--- src/rtl/future_round_ctrl_if.sv ---
// Control bundle between the FUTURE round sequencer and its surroundings.
// The block-level I/O side uses the master modport; the sequencer uses the slave modport.
interface future_round_ctrl_if #(
    parameter int CNT_W = 16
);
    logic             in_valid;
    logic             in_ready;
    logic             flush;
    logic             ld_state;
    logic             ark_en;
    logic             rnd_en;
    logic [3:0]       rnd_idx;
    logic             key_sel;
    logic             mc_bypass;
    logic             out_valid;
    logic             out_ready;
    logic             busy;
    logic [CNT_W-1:0] blk_cnt;

    modport slave (
        input  in_valid, flush, out_ready,
        output in_ready, ld_state, ark_en, rnd_en, rnd_idx, key_sel,
               mc_bypass, out_valid, busy, blk_cnt
    );

    modport master (
        output in_valid, flush, out_ready,
        input  in_ready, ld_state, ark_en, rnd_en, rnd_idx, key_sel,
               mc_bypass, out_valid, busy, blk_cnt
    );
endinterface

--- src/rtl/future_round_ctrl.sv ---
// FUTURE round sequencer: one whitening cycle, NUM_ROUNDS round cycles, then a held result.
// Control only; the datapath enables are decoded from the state and round index.
module future_round_ctrl #(
    parameter int NUM_ROUNDS = 10,
    parameter int CNT_W      = 16
) (
    input  logic                clk,
    input  logic                rst,
    future_round_ctrl_if.slave  ctrl
);
    typedef enum logic [1:0] {
        S_IDLE,
        S_WHITEN,
        S_ROUND,
        S_DONE
    } state_e;

    localparam logic [3:0] LAST_RND = 4'(NUM_ROUNDS);

    state_e           state_q, state_d;
    logic [3:0]       rnd_idx_q, rnd_idx_d;
    logic [CNT_W-1:0] blk_cnt_q, blk_cnt_d;

    always_comb begin
        // NOTE: every variable gets a default first so no path leaves it unassigned (no latch).
        state_d   = state_q;
        rnd_idx_d = rnd_idx_q;
        blk_cnt_d = blk_cnt_q;
        if (ctrl.flush) begin
            state_d   = S_IDLE;
            rnd_idx_d = '0;
        end else begin
            unique case (state_q)
                S_IDLE: begin
                    if (ctrl.in_valid) state_d = S_WHITEN;
                end
                S_WHITEN: begin
                    state_d   = S_ROUND;
                    rnd_idx_d = 4'd1;
                end
                S_ROUND: begin
                    if (rnd_idx_q < LAST_RND) begin
                        rnd_idx_d = rnd_idx_q + 4'd1;
                    end else begin
                        state_d   = S_DONE;
                        rnd_idx_d = '0;
                    end
                end
                S_DONE: begin
                    if (ctrl.out_ready) begin
                        state_d = S_IDLE;
                        if (!(&blk_cnt_q)) blk_cnt_d = blk_cnt_q + 1'b1;
                    end
                end
                default: state_d = S_IDLE;
            endcase
        end
    end

    // NOTE: sequential state uses non-blocking assignments so all registers update together.
    always_ff @(posedge clk or posedge rst) begin
        if (rst) begin
            state_q   <= S_IDLE;
            rnd_idx_q <= '0;
            blk_cnt_q <= '0;
        end else begin
            state_q   <= state_d;
            rnd_idx_q <= rnd_idx_d;
            blk_cnt_q <= blk_cnt_d;
        end
    end

    logic st_idle, st_whiten, st_round, st_done;
    assign st_idle   = (state_q == S_IDLE);
    assign st_whiten = (state_q == S_WHITEN);
    assign st_round  = (state_q == S_ROUND);
    assign st_done   = (state_q == S_DONE);

    // ld_state is masked during reset so every output shows its reset value while rst is high.
    assign ctrl.in_ready  = st_idle;
    assign ctrl.ld_state  = st_idle & ctrl.in_valid & ~ctrl.flush & ~rst;
    assign ctrl.ark_en    = st_whiten & ~ctrl.flush;
    assign ctrl.rnd_en    = st_round & ~ctrl.flush;
    assign ctrl.rnd_idx   = rnd_idx_q;
    assign ctrl.key_sel   = st_round & ~rnd_idx_q[0];
    assign ctrl.mc_bypass = st_round & (rnd_idx_q == LAST_RND);
    assign ctrl.out_valid = st_done & ~ctrl.flush;
    assign ctrl.busy      = ~st_idle;
    assign ctrl.blk_cnt   = blk_cnt_q;
endmodule

--- src/flat_wrapper.sv ---
// flat-port wrapper written by rule: the top's interface ports become plain ports
module future_round_ctrl_flat 
#(
    parameter int NUM_ROUNDS = 10,
    parameter int CNT_W      = 16
)
  (clk, rst, ctrl_in_valid, ctrl_flush, ctrl_out_ready, ctrl_in_ready, ctrl_ld_state, ctrl_ark_en, ctrl_rnd_en, ctrl_rnd_idx, ctrl_key_sel, ctrl_mc_bypass, ctrl_out_valid, ctrl_busy, ctrl_blk_cnt);
  future_round_ctrl_if #(.CNT_W(CNT_W)) ctrl_i ();
  input  logic clk;
  input  logic rst;
  input wire logic [$bits(ctrl_i.in_valid)-1:0] ctrl_in_valid;
  input wire logic [$bits(ctrl_i.flush)-1:0] ctrl_flush;
  input wire logic [$bits(ctrl_i.out_ready)-1:0] ctrl_out_ready;
  output wire logic [$bits(ctrl_i.in_ready)-1:0] ctrl_in_ready;
  output wire logic [$bits(ctrl_i.ld_state)-1:0] ctrl_ld_state;
  output wire logic [$bits(ctrl_i.ark_en)-1:0] ctrl_ark_en;
  output wire logic [$bits(ctrl_i.rnd_en)-1:0] ctrl_rnd_en;
  output wire logic [$bits(ctrl_i.rnd_idx)-1:0] ctrl_rnd_idx;
  output wire logic [$bits(ctrl_i.key_sel)-1:0] ctrl_key_sel;
  output wire logic [$bits(ctrl_i.mc_bypass)-1:0] ctrl_mc_bypass;
  output wire logic [$bits(ctrl_i.out_valid)-1:0] ctrl_out_valid;
  output wire logic [$bits(ctrl_i.busy)-1:0] ctrl_busy;
  output wire logic [$bits(ctrl_i.blk_cnt)-1:0] ctrl_blk_cnt;
  assign ctrl_i.in_valid = ctrl_in_valid;
  assign ctrl_i.flush = ctrl_flush;
  assign ctrl_i.out_ready = ctrl_out_ready;
  assign ctrl_in_ready = ctrl_i.in_ready;
  assign ctrl_ld_state = ctrl_i.ld_state;
  assign ctrl_ark_en = ctrl_i.ark_en;
  assign ctrl_rnd_en = ctrl_i.rnd_en;
  assign ctrl_rnd_idx = ctrl_i.rnd_idx;
  assign ctrl_key_sel = ctrl_i.key_sel;
  assign ctrl_mc_bypass = ctrl_i.mc_bypass;
  assign ctrl_out_valid = ctrl_i.out_valid;
  assign ctrl_busy = ctrl_i.busy;
  assign ctrl_blk_cnt = ctrl_i.blk_cnt;
  future_round_ctrl #(.NUM_ROUNDS(NUM_ROUNDS), .CNT_W(CNT_W)) u_core (.clk(clk), .rst(rst), .ctrl(ctrl_i));
endmodule
--- config.mk ---
export PLATFORM = asap7
export DESIGN_NAME = future_round_ctrl_flat
export DESIGN_NICKNAME = d
export VERILOG_FILES = /design/src/rtl/future_round_ctrl_if.sv /design/src/rtl/future_round_ctrl.sv /design/src/flat_wrapper.sv
export SDC_FILE = /design/constraint.sdc
export NUM_CORES = 1
export LEC_CHECK = 0
export BUFFER_PORTS_ARGS = -buffer_cell BUFx2_ASAP7_75t_R
export CAP_MARGIN = 20
export CORE_UTILIZATION = 50
export CORNER = BC
export CTS_BUF_LIST = BUFx4_ASAP7_75t_R BUFx8_ASAP7_75t_R
export DETAILED_ROUTE_END_ITERATION = 6
export HOLD_SLACK_MARGIN = 3.0
export PLACE_DENSITY = 0.78
export REMOVE_ABC_BUFFERS = 1
export SYNTH_ARGS = -nofsm -noshare
export SYNTH_HDL_FRONTEND = slang
export SYNTH_SLANG_ARGS = --single-unit
--- constraint.sdc ---
# times in ps, capacitances in fF
create_clock -name clk -period 200 [get_ports clk]
set_clock_uncertainty 20 [all_clocks]
set_input_delay 0 -clock clk [delete_from_list [all_inputs] [get_ports clk]]
set_output_delay 0 -clock clk [all_outputs]
set_load 5 [all_outputs]
==> results of run 1 <==
## through the flow
step                power (mW)  setup WS (ps)  hold slack (ps)  setup TNS (ps)
floorplan                0.287          -13.4            -25.1           -42.9
global placement         0.343           7.18            -5.57               0
detailed placement       0.344           3.10            -5.00               0
CTS                      0.435          0.368             4.78               0
global route             0.447         0.0288             6.71               0
finish                   0.436           3.32             6.06               0
## state kept, by name, summed over array words and instances, names as in the netlist
name and flops:
u_core.ctrl.blk_cnt 16, u_core.state_q 2, u_core.ctrl.rnd_idx 4
## report_power, final
part / internal (mW) / leakage [nW] / switching, mW
Clock: 0.0364 / 0.228 / 0.0492
Sequential: 0.151 / 2.53 / 0.0138
Combinational: 0.0822 / 12.4 / 0.103
## routing by layer
metal  global-route usage  wire length (um)  vias up
M6                      0                 0        0
M3                  0.158               199      105
M7                      0                 0        -
M5                 0.0264                18        0
M1                      -                 -      608
M2                  0.169               145      851
M4                 0.0221                40       20
## layout make-up
class                   count  area (um^2)  share of cell area
multi-input cells          80         9.20               0.344
flip-flops and latches     22         8.34               0.312
repair buffers             70         5.45               0.204
well taps                  44         1.28              0.0480
inverters                  27         1.21              0.0452
tie cells                  22        0.962              0.0360
clock buffers               3        0.306              0.0114
## worst paths after layout
path | slack (ps) | endpoint | depth (start not counted) | startpoint
setup / recovery | 3 | u_core.state_q[0]$_DFFE_PP0P_ | 5 | u_core.state_q[1]$_DFFE_PP0P_
setup reg to reg | 3 | u_core.state_q[0]$_DFFE_PP0P_ | 5 | u_core.state_q[1]$_DFFE_PP0P_
min in group asynchronous | 18 | u_core.ctrl.blk_cnt[10]$_DFFE_PP0P_ | 7 | rst
hold / removal | 6 | u_core.state_q[0]$_DFFE_PP0P_ | 6 | ctrl_out_ready
max in group asynchronous | 126 | u_core.ctrl.blk_cnt[7]$_DFFE_PP0P_ | 7 | rst
hold reg to reg | 29 | u_core.ctrl.blk_cnt[9]$_DFFE_PP0P_ | 2 | u_core.ctrl.blk_cnt[9]$_DFFE_PP0P_
## cells by family after synthesis
family	share of synthesized area
other	0.00227
AOI/OAI and AO/OA	0.112
and+or+nand+nor	0.246
DFF	0.434
buffers and inverters	0.0887
adders and majority gates	0.00682
xor gates and xnor gates	0.111
## tightest hold or removal path: stages
cell and delay, ps:
BUFx2 10, BUFx2 11, BUFx2 12, INVx1 11
AND2x2 18, OA21x2 16
## layout by cell type (no fill, tap or decap), types with 3 or more instances in the layout
master       count
OR4x1            5
OR4x2            3
AND4x1           3
BUFx2           46
TIEHIx1         22
AND3x1           5
AND2x2           3
OA21x2           4
XNOR2x2         10
OR3x1            4
NAND2x1          3
XNOR2x1          3
BUFx3           24
AO21x1           5
NOR2x1           6
INVx1           26
BUFx4            3
OA211x2          3
OR5x1            8
DFFASRHQNx1     22
## cell usage after synthesis
master,number
AND2x2,3
AND3x1,5
AND4x1,3
AND5x1,1
AO21x1,5
AOI211x1,2
AOI21x1,2
BUFx2,2
BUFx3,1
BUFx6f,2
DFFASRHQNx1,22
INVx1,27
MAJx2,1
NAND2x1,3
NOR2x1,7
OA211x2,3
OA21x2,4
OAI21x1,2
OAI22x1,1
OR2x2,2
OR2x6,1
OR3x1,4
OR3x2,1
OR3x4,1
OR4x1,5
OR4x2,3
OR5x1,8
TIEHIx1,1
XNOR2x1,3
XNOR2x2,10
## what timing repair did
| action | 4_1_cts | 5_1_grt |
|---|---|---|
| hold endpoints to repair | 41 | 0 |
| gates cloned | 0 | 0 |
| pin swaps | 0 | 1 |
| hold buffers | 15 | 0 |
| resized for setup | 1 | 3 |
| endpoints found under the setup margin | 1 | 6 |
| setup buffers | 0 | 3 |
==> results.md, run 1 <==
- Status: complete, no violations
- Buf/Inv on CP: 2
- Post-synthesis cell type count: 30
- Placed cell areas: 25.0 um^2
- Ant diodes: 0
- Final setup fails: 0
- Clock buffer count from CTS: 3
- Sinks on Clock Net: 22
- Total track usage: 0.0768
- Share of layout cells above drive strength 1: 0.464
- Crit-path slowest cell: DFFASRHQNx1
- Filler cell count: around 180
- Post-synthesis instance total: 135
- Final #Nets: about 230
- H-tree Lvls: 1
- Cell Chain, Critical Path: BUFx3 -> BUFx3 -> OR4x1 -> OA211x2 -> OA21x2
- Avg Inst Size Synth: 0.142 um^2
- Layout area overhead: 39.1%
- Longest Clk Path Bufs: 2
- HP Class: input port to flop
- Tcrit/Tclk final: 0.983
- Design Area, Final: between 20 and 30 um^2
- Die ar.: 67.3 um^2
- Port Buffer Count: 32
- Die W: 8.20 um
- CTS clk-pin slew, worst paths: 17 ps
- Cell leakage power: 15.2 nW
- Hold violation total from the final report: 0
- WP data arrival: 214 ps
- Worst VDD drop: 0.00650 V
- Most frequent CP cell: BUFx3
- Top delay family on crit path: compound AO/OA/AOI/OAI gates
- Yosys top cell by area: DFFASRHQNx1
- Vias per cell: 5.91
- Row count: 22
- Vias: 1584
- Yosys reg bits: 22
- Slew Limit Fails: 0
- Pre-antenna DRT Iters: 2
- Final HPWL from detailed placement: 304 um
- Setup repair after global routing missed its margin: false
- CP Launch Type: flop
- Top-area cell type share of the netlist area: 0.434
- Critical path class: flop to flop
- IO Pins: 33
- WP data required: 217 ps
- CORE AREA: 36.6 um^2
- Vias in the first global route: ~1500
- Worst setup EP type: flop
- CP max FO: 7
- # DRC: 0
- DRT iter0 DRCs: 65
- Clk Latency, worst-skew pair: 39 ps
- Drt wl/cell: 1.50 um
- Final WL: 403 um
- CTS tree: built
- Post-layout min period: 197 ps
- Largest net degree at the start of global routing: 23
- First-pass GRT wire length: 667 um
- GRT overflow: 0
- Max Freq: 5080 MHz
- Chip Height: 8.20 um
- Final antenna-violating net count: 0
- Worst path max stage delay: about 46 ps
- Rel. slew slack: 0.778
- Max-cap check violation count: 0
- Ys Warns: 1
- Cell Area, Synth: around 19 um^2
- Top cells by area, synth: DFFASRHQNx1 43%, XNOR2x2 8.3%, INVx1 6.1%, OR5x1 4.9%, NOR2x1 3.2%
- Sequential fraction of the synthesis area: 0.434
- Pwr dens: roughly 16000 nW/um^2
- Gp weighted congestion: 0.501
- Worst-Margin Slew: 71.0 ps
- Root buf cell: BUFx4
- Post-route non-filler standard cell count: 268
- Final core occ: 0.732
- Initial Util: 0.526
- Placed cells: 247
No activity file was read; power rests on OpenSTA's default activity.
==> run 2, diff against run 1 <==
CTS_BUF_LIST = BUFx8_ASAP7_75t_R   (was BUFx4_ASAP7_75t_R BUFx8_ASAP7_75t_R)
RECOVER_POWER = 100   (was unset)
==> run 2 against run 1 <==
Compared with the run above:
- die area stayed put
- critical path depth is 1 lower
- critical endpoint is now u_core.ctrl.blk_cnt[12]$_DFFE_PP0P_
- utilization is 1.0 points lower
- via count is 0.63% lower
- worst hold slack better by 1.3 ps
- register-to-register slack hardly changed
- cell count is 1.5% lower
- largest cell class unchanged
- wire length is 4.2% higher
- largest power group unchanged
==> results.md, run 2 (synthesis results as in run 1) <==
- Most common cell after layout, fill and taps aside: BUFx2
- Cell leakage power: 14.5 nW (-4.6%)
- Share of layout cells above drive strength 1: 0.450 (-0.0143)
- Drt wl/cell: 1.59 um (+5.8%)
- Root buf cell: BUFx8
- Vias: 1574 (-0.63%)
- Clk Latency, worst-skew pair: 34 ps (-5 ps)
- Rel. slew slack: 0.787 (+0.00840)
- H-tree Lvls: 1 (unchanged)
- WP data arrival: 197 ps (-17 ps)
- Clock buffer count from CTS: 3 (unchanged)
- Pre-antenna DRT Iters: 2 (unchanged)
- Port Buffer Count: 32 (unchanged)
- Total track usage: 0.0800 (+0.00314)
- Max reg flops: 16 (unchanged)
- Status: complete, no violations
- Post-route non-filler standard cell count: 264 (-1.5%)
- Multi-input gate area: 9.29 um^2 (+0.95%)
- Pint: 295 uW (+9.5%)
- Hold Startpoint: ctrl_out_ready
- Register Area: 8.34 um^2 (unchanged)
- HP Class: input port to flop
- Filler cell count: 194 (+9.6%)
- Placed cell areas: 25.0 um^2 (unchanged)
- Reg power frac: 0.358 (-0.021)
- M2 Routed Length: 147 um (+1.4%)
- WP data required: 201 ps (-17 ps)
- CP max FO: 7 (unchanged)
- Placed cells: 247 (unchanged)
- GRT overflow: 0 (unchanged)
- Ant diodes: 0 (unchanged)
- CORE AREA: 36.6 um^2 (unchanged)
- CP Launch Type: flop
- Initial Util: 0.526 (unchanged)
- CTS clk-pin slew, worst paths: 12 ps (-5 ps)
- Reg2reg end: u_core.ctrl.blk_cnt[12]$_DFFE_PP0P_
- Final antenna-violating net count: 0 (unchanged)
- Worst hold endpoint: u_core.ctrl.blk_cnt[11]$_DFFE_PP0P_
- Most frequent cells in the layout: 61 x BUFx2, 26 x INVx1, 22 x DFFASRHQNx1, 22 x TIEHIx1, 10 x XNOR2x2
- Max-cap check violation count: 0 (unchanged)
- CTS tree: built
- Sw power: 167 uW (+0.41%)
- Logic gate share of total power: 0.385 (-0.040)
- Critical path class: flop to flop
- Pwr dens: 17500 nW/um^2 (+7.5%)
- Worst VDD drop: 0.00683 V (+5.1%)
- Gp weighted congestion: 0.501 (unchanged)
- Final WL: 420 um (+4.2%)
- Final HPWL from detailed placement: 304 um (unchanged)
- Design Area, Final: 26.4 um^2 (-1.4%)
- Sinks on Clock Net: 22 (unchanged)
- Worst setup EP type: flop
- Vias in the first global route: 1472 (+0.068%)
- IO Pins: 33 (unchanged)
- Hold violation total from the final report: 0 (unchanged)
- Slew Limit Fails: 0 (unchanged)
- Die W: 8.20 um (unchanged)
- DRT iter0 DRCs: 60 (-7.7%)
- Sw frac: 0.361 (-0.0202)
- Max Freq: 5100 MHz (+0.39%)
- # DRC: 0 (unchanged)
- WL M4: 33 um (-18%)
- Die ar.: 67.3 um^2 (unchanged)
- Worst-Margin Slew: 68.3 ps (-2.69 ps)
- Setup repair after global routing missed its margin: false
- Wire length on M3: 217 um (+9.0%)
- Worst R2R Setup Slack: 4 ps (about the same)
- Chip Height: 8.20 um (unchanged)
- Reg2reg start: u_core.ctrl.blk_cnt[1]$_DFFE_PP0P_
- Vias per cell: 5.96 (+0.87%)
- Final Power: 462 uW (+6.0%)
- Row count: 22 (unchanged)
- First-pass GRT wire length: 686 um (+2.8%)
- Tcrit/Tclk final: 0.980 (-0.00378)
- Clock group share of total power: 0.257 (+0.061)
- Post-layout min period: 196 ps (-0.756 ps)
- Longest Clk Path Bufs: 2 (unchanged)
- Final setup fails: 0 (unchanged)
- Layout area overhead: 37.2%
- Setup tns final: 0 ps (unchanged)
- FF-to-FF path depth: 4 (-1)
- Final #Nets: 227 (-1.7%)
- Largest net degree at the start of global routing: 23 (unchanged)
- Hold Path Stages: 5 (-1)
## run 2: cell types whose count changed in the layout (fill, tap and decap cells not counted), sizes merged
cell	before	now
BUF	73	68
OR3	6	7
## run 2: power by group through the flow
stage	sequential [mW]	clock, mW	combinational (mW)
after floorplan	0.177	0	0.110
after global placement	0.168	0	0.175
after detailed placement	0.168	0	0.175
after CTS	0.166	0.120	0.182
after global routing	0.166	0.124	0.185
final	0.166	0.119	0.178
## run 2: what timing repair did
action | 4_1_cts | 5_1_grt
setup buffers | 0 | 1
hold buffers | 12 | 0
gates resized for setup | 0 | 2
endpoints found under the setup margin | 0 | 7
hold endpoints to repair | 37 | 0
## run 2: worst max-delay path by stage
stage	end	slack, ps	cells after the start	from
CTS	u_core.ctrl.blk_cnt[3]$_DFFE_PP0P_	1	4	u_core.ctrl.blk_cnt[14]$_DFFE_PP0P_
global route	u_core.ctrl.blk_cnt[11]$_DFFE_PP0P_	1	5	u_core.ctrl.blk_cnt[9]$_DFFE_PP0P_
floorplan	u_core.ctrl.blk_cnt[12]$_DFFE_PP0P_	-13	4	u_core.state_q[0]$_DFFE_PP0P_
global placement	u_core.ctrl.blk_cnt[14]$_DFFE_PP0P_	7	4	u_core.state_q[0]$_DFFE_PP0P_
finish	u_core.ctrl.blk_cnt[12]$_DFFE_PP0P_	4	4	u_core.ctrl.blk_cnt[1]$_DFFE_PP0P_
detailed placement	u_core.ctrl.blk_cnt[3]$_DFFE_PP0P_	3	4	u_core.ctrl.blk_cnt[14]$_DFFE_PP0P_
## run 2: per-stage QoR
stage / setup WS (ps) / hold WS, ps / utilization
6_report: 4.07 / 7.40 / 0.722
5_1_grt: 1.24 / 8.41 / 0.722
4_1_cts: 1.28 / 5.70 / 0.722
3_5_place_dp: 3.10 / -5.00 / 0.683
3_3_place_gp: 7.18 / -5.57 / 0.683
2_1_floorplan: -13.4 / -25.1 / -
## run 2: area by class of cell
type / instances / share of cell area
multi-input combinational: 81 / 0.352
timing repair buffer: 65 / 0.182
sequential: 22 / 0.316
tie: 22 / 0.0365
inverter: 27 / 0.0453
clock buffer: 3 / 0.0199
tap: 44 / 0.0486
## run 2: critical path: stages, from the launching register on
cell	delay, ps
DFFASRHQNx1	45
OR3x1	35
OR2x2	27
OR5x1	32
XNOR2x2	22
## run 2: routing by layer
layer,part of all wire,global-route usage,up-vias
M2,0.35,0.171,857
M1,-,-,602
M5,0.052,0.0329,0
M6,0,0,0
M4,0.079,0.0190,21
M3,0.52,0.168,94
M7,0,0,-
==> run 3, diff against run 2 <==
BUFFER_PORTS_ARGS = unset   (was -buffer_cell BUFx2_ASAP7_75t_R)
DONT_BUFFER_PORTS = 1   (was unset)
PLACE_DENSITY = 0.68   (was 0.78)
clock period = 240 ps   (was 200 ps; I/O delays follow)
==> run 3 against run 2 <==
Compared with the run above:
- global-route usage down 1.4 points
- register-to-register slack better by 22 ps
- critical path depth up 3
- critical path type unchanged
- largest cell class unchanged
- highest routed layer unchanged
==> results.md, run 3 (synthesis results as in run 1) <==
- Status: complete, no violations
- Layout area overhead: 18.7%
- CTS clk-pin slew, worst paths: 12 ps (about the same)
- Vias in the first global route: 1271 (-14%)
- Final #Nets: 181 (-20%)
- Most frequent cells in the layout: 27 x INVx1, 22 x DFFASRHQNx1, 22 x TIEHIx1
- Tcrit/Tclk final: 0.891 (-0.0884)
- Gp weighted congestion: 0.492 (-1.9%)
- Critical path class: flop to flop
- Rel. slew slack: 0.777 (-0.00983)
- Root buf cell: BUFx8
- CORE AREA: 36.6 um^2 (unchanged)
- FF-to-FF path depth: 7 (+3)
- Die ar.: 67.3 um^2 (unchanged)
- Drt wl/cell: 1.57 um (-1.1%)
- Initial Util: 0.526 (unchanged)
- Worst VDD drop: 0.00612 V (-10%)
- Pwr dens: 15500 nW/um^2 (-12%)
- Reg2reg start: u_core.state_q[0]$_DFFE_PP0P_
- Max-cap check violation count: 0 (unchanged)
- GRT overflow: 0 (unchanged)
- Post-layout min period: 214 ps (+18.0 ps)
- Clock buffer count from CTS: 3 (unchanged)
- Design Area, Final: 22.8 um^2 (-14%)
- # DRC: 0 (unchanged)
- Hold Path Stages: 6 (+1)
- Final Power: 354 uW (-24%)
- Final HPWL from detailed placement: 250 um (-18%)
- Slew Limit Fails: 0 (unchanged)
- Clk Latency, worst-skew pair: 34 ps (about the same)
- DRT iter0 DRCs: 33 (-45%)
- Most common cell after layout, fill and taps aside: INVx1
- Row count: 22 (unchanged)
- Longest Clk Path Bufs: 2 (unchanged)
- Port Buffer Count: 0 (-100%)
- Cell leakage power: 11.1 nW (-23%)
- CP max FO: 7 (unchanged)
- Final antenna-violating net count: 0 (unchanged)
- IO Pins: 33 (unchanged)
- Post-CTS Setup Bufs: 0 (unchanged)
- H-tree Lvls: 1 (unchanged)
- CTS tree: built
- Max reg flops: 16 (unchanged)
- Worst hold endpoint: u_core.ctrl.rnd_idx[0]$_DFFE_PP0P_
- Largest net degree at the start of global routing: 23 (unchanged)
- Vias: 1347 (-14%)
- Total track usage: 0.0657 (-0.0143)
- Sinks on Clock Net: 22 (unchanged)
- Placed cell areas: 21.3 um^2 (-15%)
- Setup tns final: 0 ps (unchanged)
- Hold Startpoint: ctrl_flush
- Final WL: 343 um (-18%)
- HP Class: input port to flop
- Worst R2R Setup Slack: 26 ps (+22 ps)
- Worst-Margin Slew: 71.5 ps (+3.15 ps)
- Max Freq: 4680 MHz (-8.4%)
- Reg2reg end: u_core.state_q[0]$_DFFE_PP0P_
- Ant diodes: 0 (unchanged)
- Die W: 8.20 um (unchanged)
- First-pass GRT wire length: 568 um (-17%)
- Share of layout cells above drive strength 1: 0.293 (-0.157)
- Worst setup EP type: flop
- Vias per cell: 6.18 (+3.6%)
- Chip Height: 8.20 um (unchanged)
- Post-CTS Hold Buffers: 16 (+4)
- Final setup fails: 0 (unchanged)
- Hold violation total from the final report: 0 (unchanged)
- WP data required: 251 ps (+51 ps)
- CP Launch Type: flop
- Setup repair after global routing missed its margin: false
- WP data arrival: 225 ps (+28 ps)
- Pre-antenna DRT Iters: 2 (unchanged)
- CTS resizes: 0 (unchanged)
## run 3: final cells by class
class / count / area [um^2]
inverter: 27 / 1.18
tie: 22 / 0.962
sequential: 22 / 8.34
fill: 215 / 13.7
tap: 44 / 1.28
multi-input combinational: 80 / 9.07
timing repair buffer: 20 / 1.46
clock buffer: 3 / 0.525
## run 3: worst max path at each step
stage | to | depth (start not counted) | start
after detailed placement | u_core.ctrl.blk_cnt[1]$_DFFE_PP0P_ | 4 | u_core.ctrl.blk_cnt[13]$_DFFE_PP0P_
final | u_core.state_q[0]$_DFFE_PP0P_ | 7 | u_core.state_q[0]$_DFFE_PP0P_
after CTS | u_core.state_q[0]$_DFFE_PP0P_ | 7 | u_core.state_q[0]$_DFFE_PP0P_
after global placement | u_core.ctrl.blk_cnt[1]$_DFFE_PP0P_ | 4 | u_core.ctrl.blk_cnt[15]$_DFFE_PP0P_
after floorplan | u_core.ctrl.blk_cnt[12]$_DFFE_PP0P_ | 4 | u_core.state_q[0]$_DFFE_PP0P_
after global routing | u_core.state_q[0]$_DFFE_PP0P_ | 7 | u_core.state_q[0]$_DFFE_PP0P_
## run 3: routing by layer
| metal | routed length [um] | GRT usage |
|---|---|---|
| M7 | 0 | 0 |
| M6 | 0 | 0 |
| M5 | 16 | 0.0219 |
| M4 | 33 | 0.0270 |
| M3 | 170 | 0.135 |
| M2 | 123 | 0.138 |
## run 3: power breakdown
group,internal [mW],switching [mW],total [mW],leakage [nW]
clock network,0.0569,0.0418,0.0987,0.457
logic,0.0398,0.0697,0.109,8.15
registers,0.127,0.0186,0.145,2.53
## run 3: critical path, stage by stage, from the launching register on
cell and delay (ps):
DFFASRHQNx1 41, BUFx2 23, INVx1 10, OR4x1 40, OA211x2 35, BUFx2 14
OA21x2 16, BUFx2 13
## run 3: metrics by stage
stage          instances  utilization  worst slack [ps]  hold slack (ps)
6_report             218        0.624              26.1             6.76
3_3_place_gp         199        0.581              34.5            -24.4
2_1_floorplan        151            -              26.6            -25.1
4_1_cts              218        0.628              27.5             6.35
5_1_grt              218        0.624              18.5             7.16
3_5_place_dp         199        0.581              32.2            -24.2
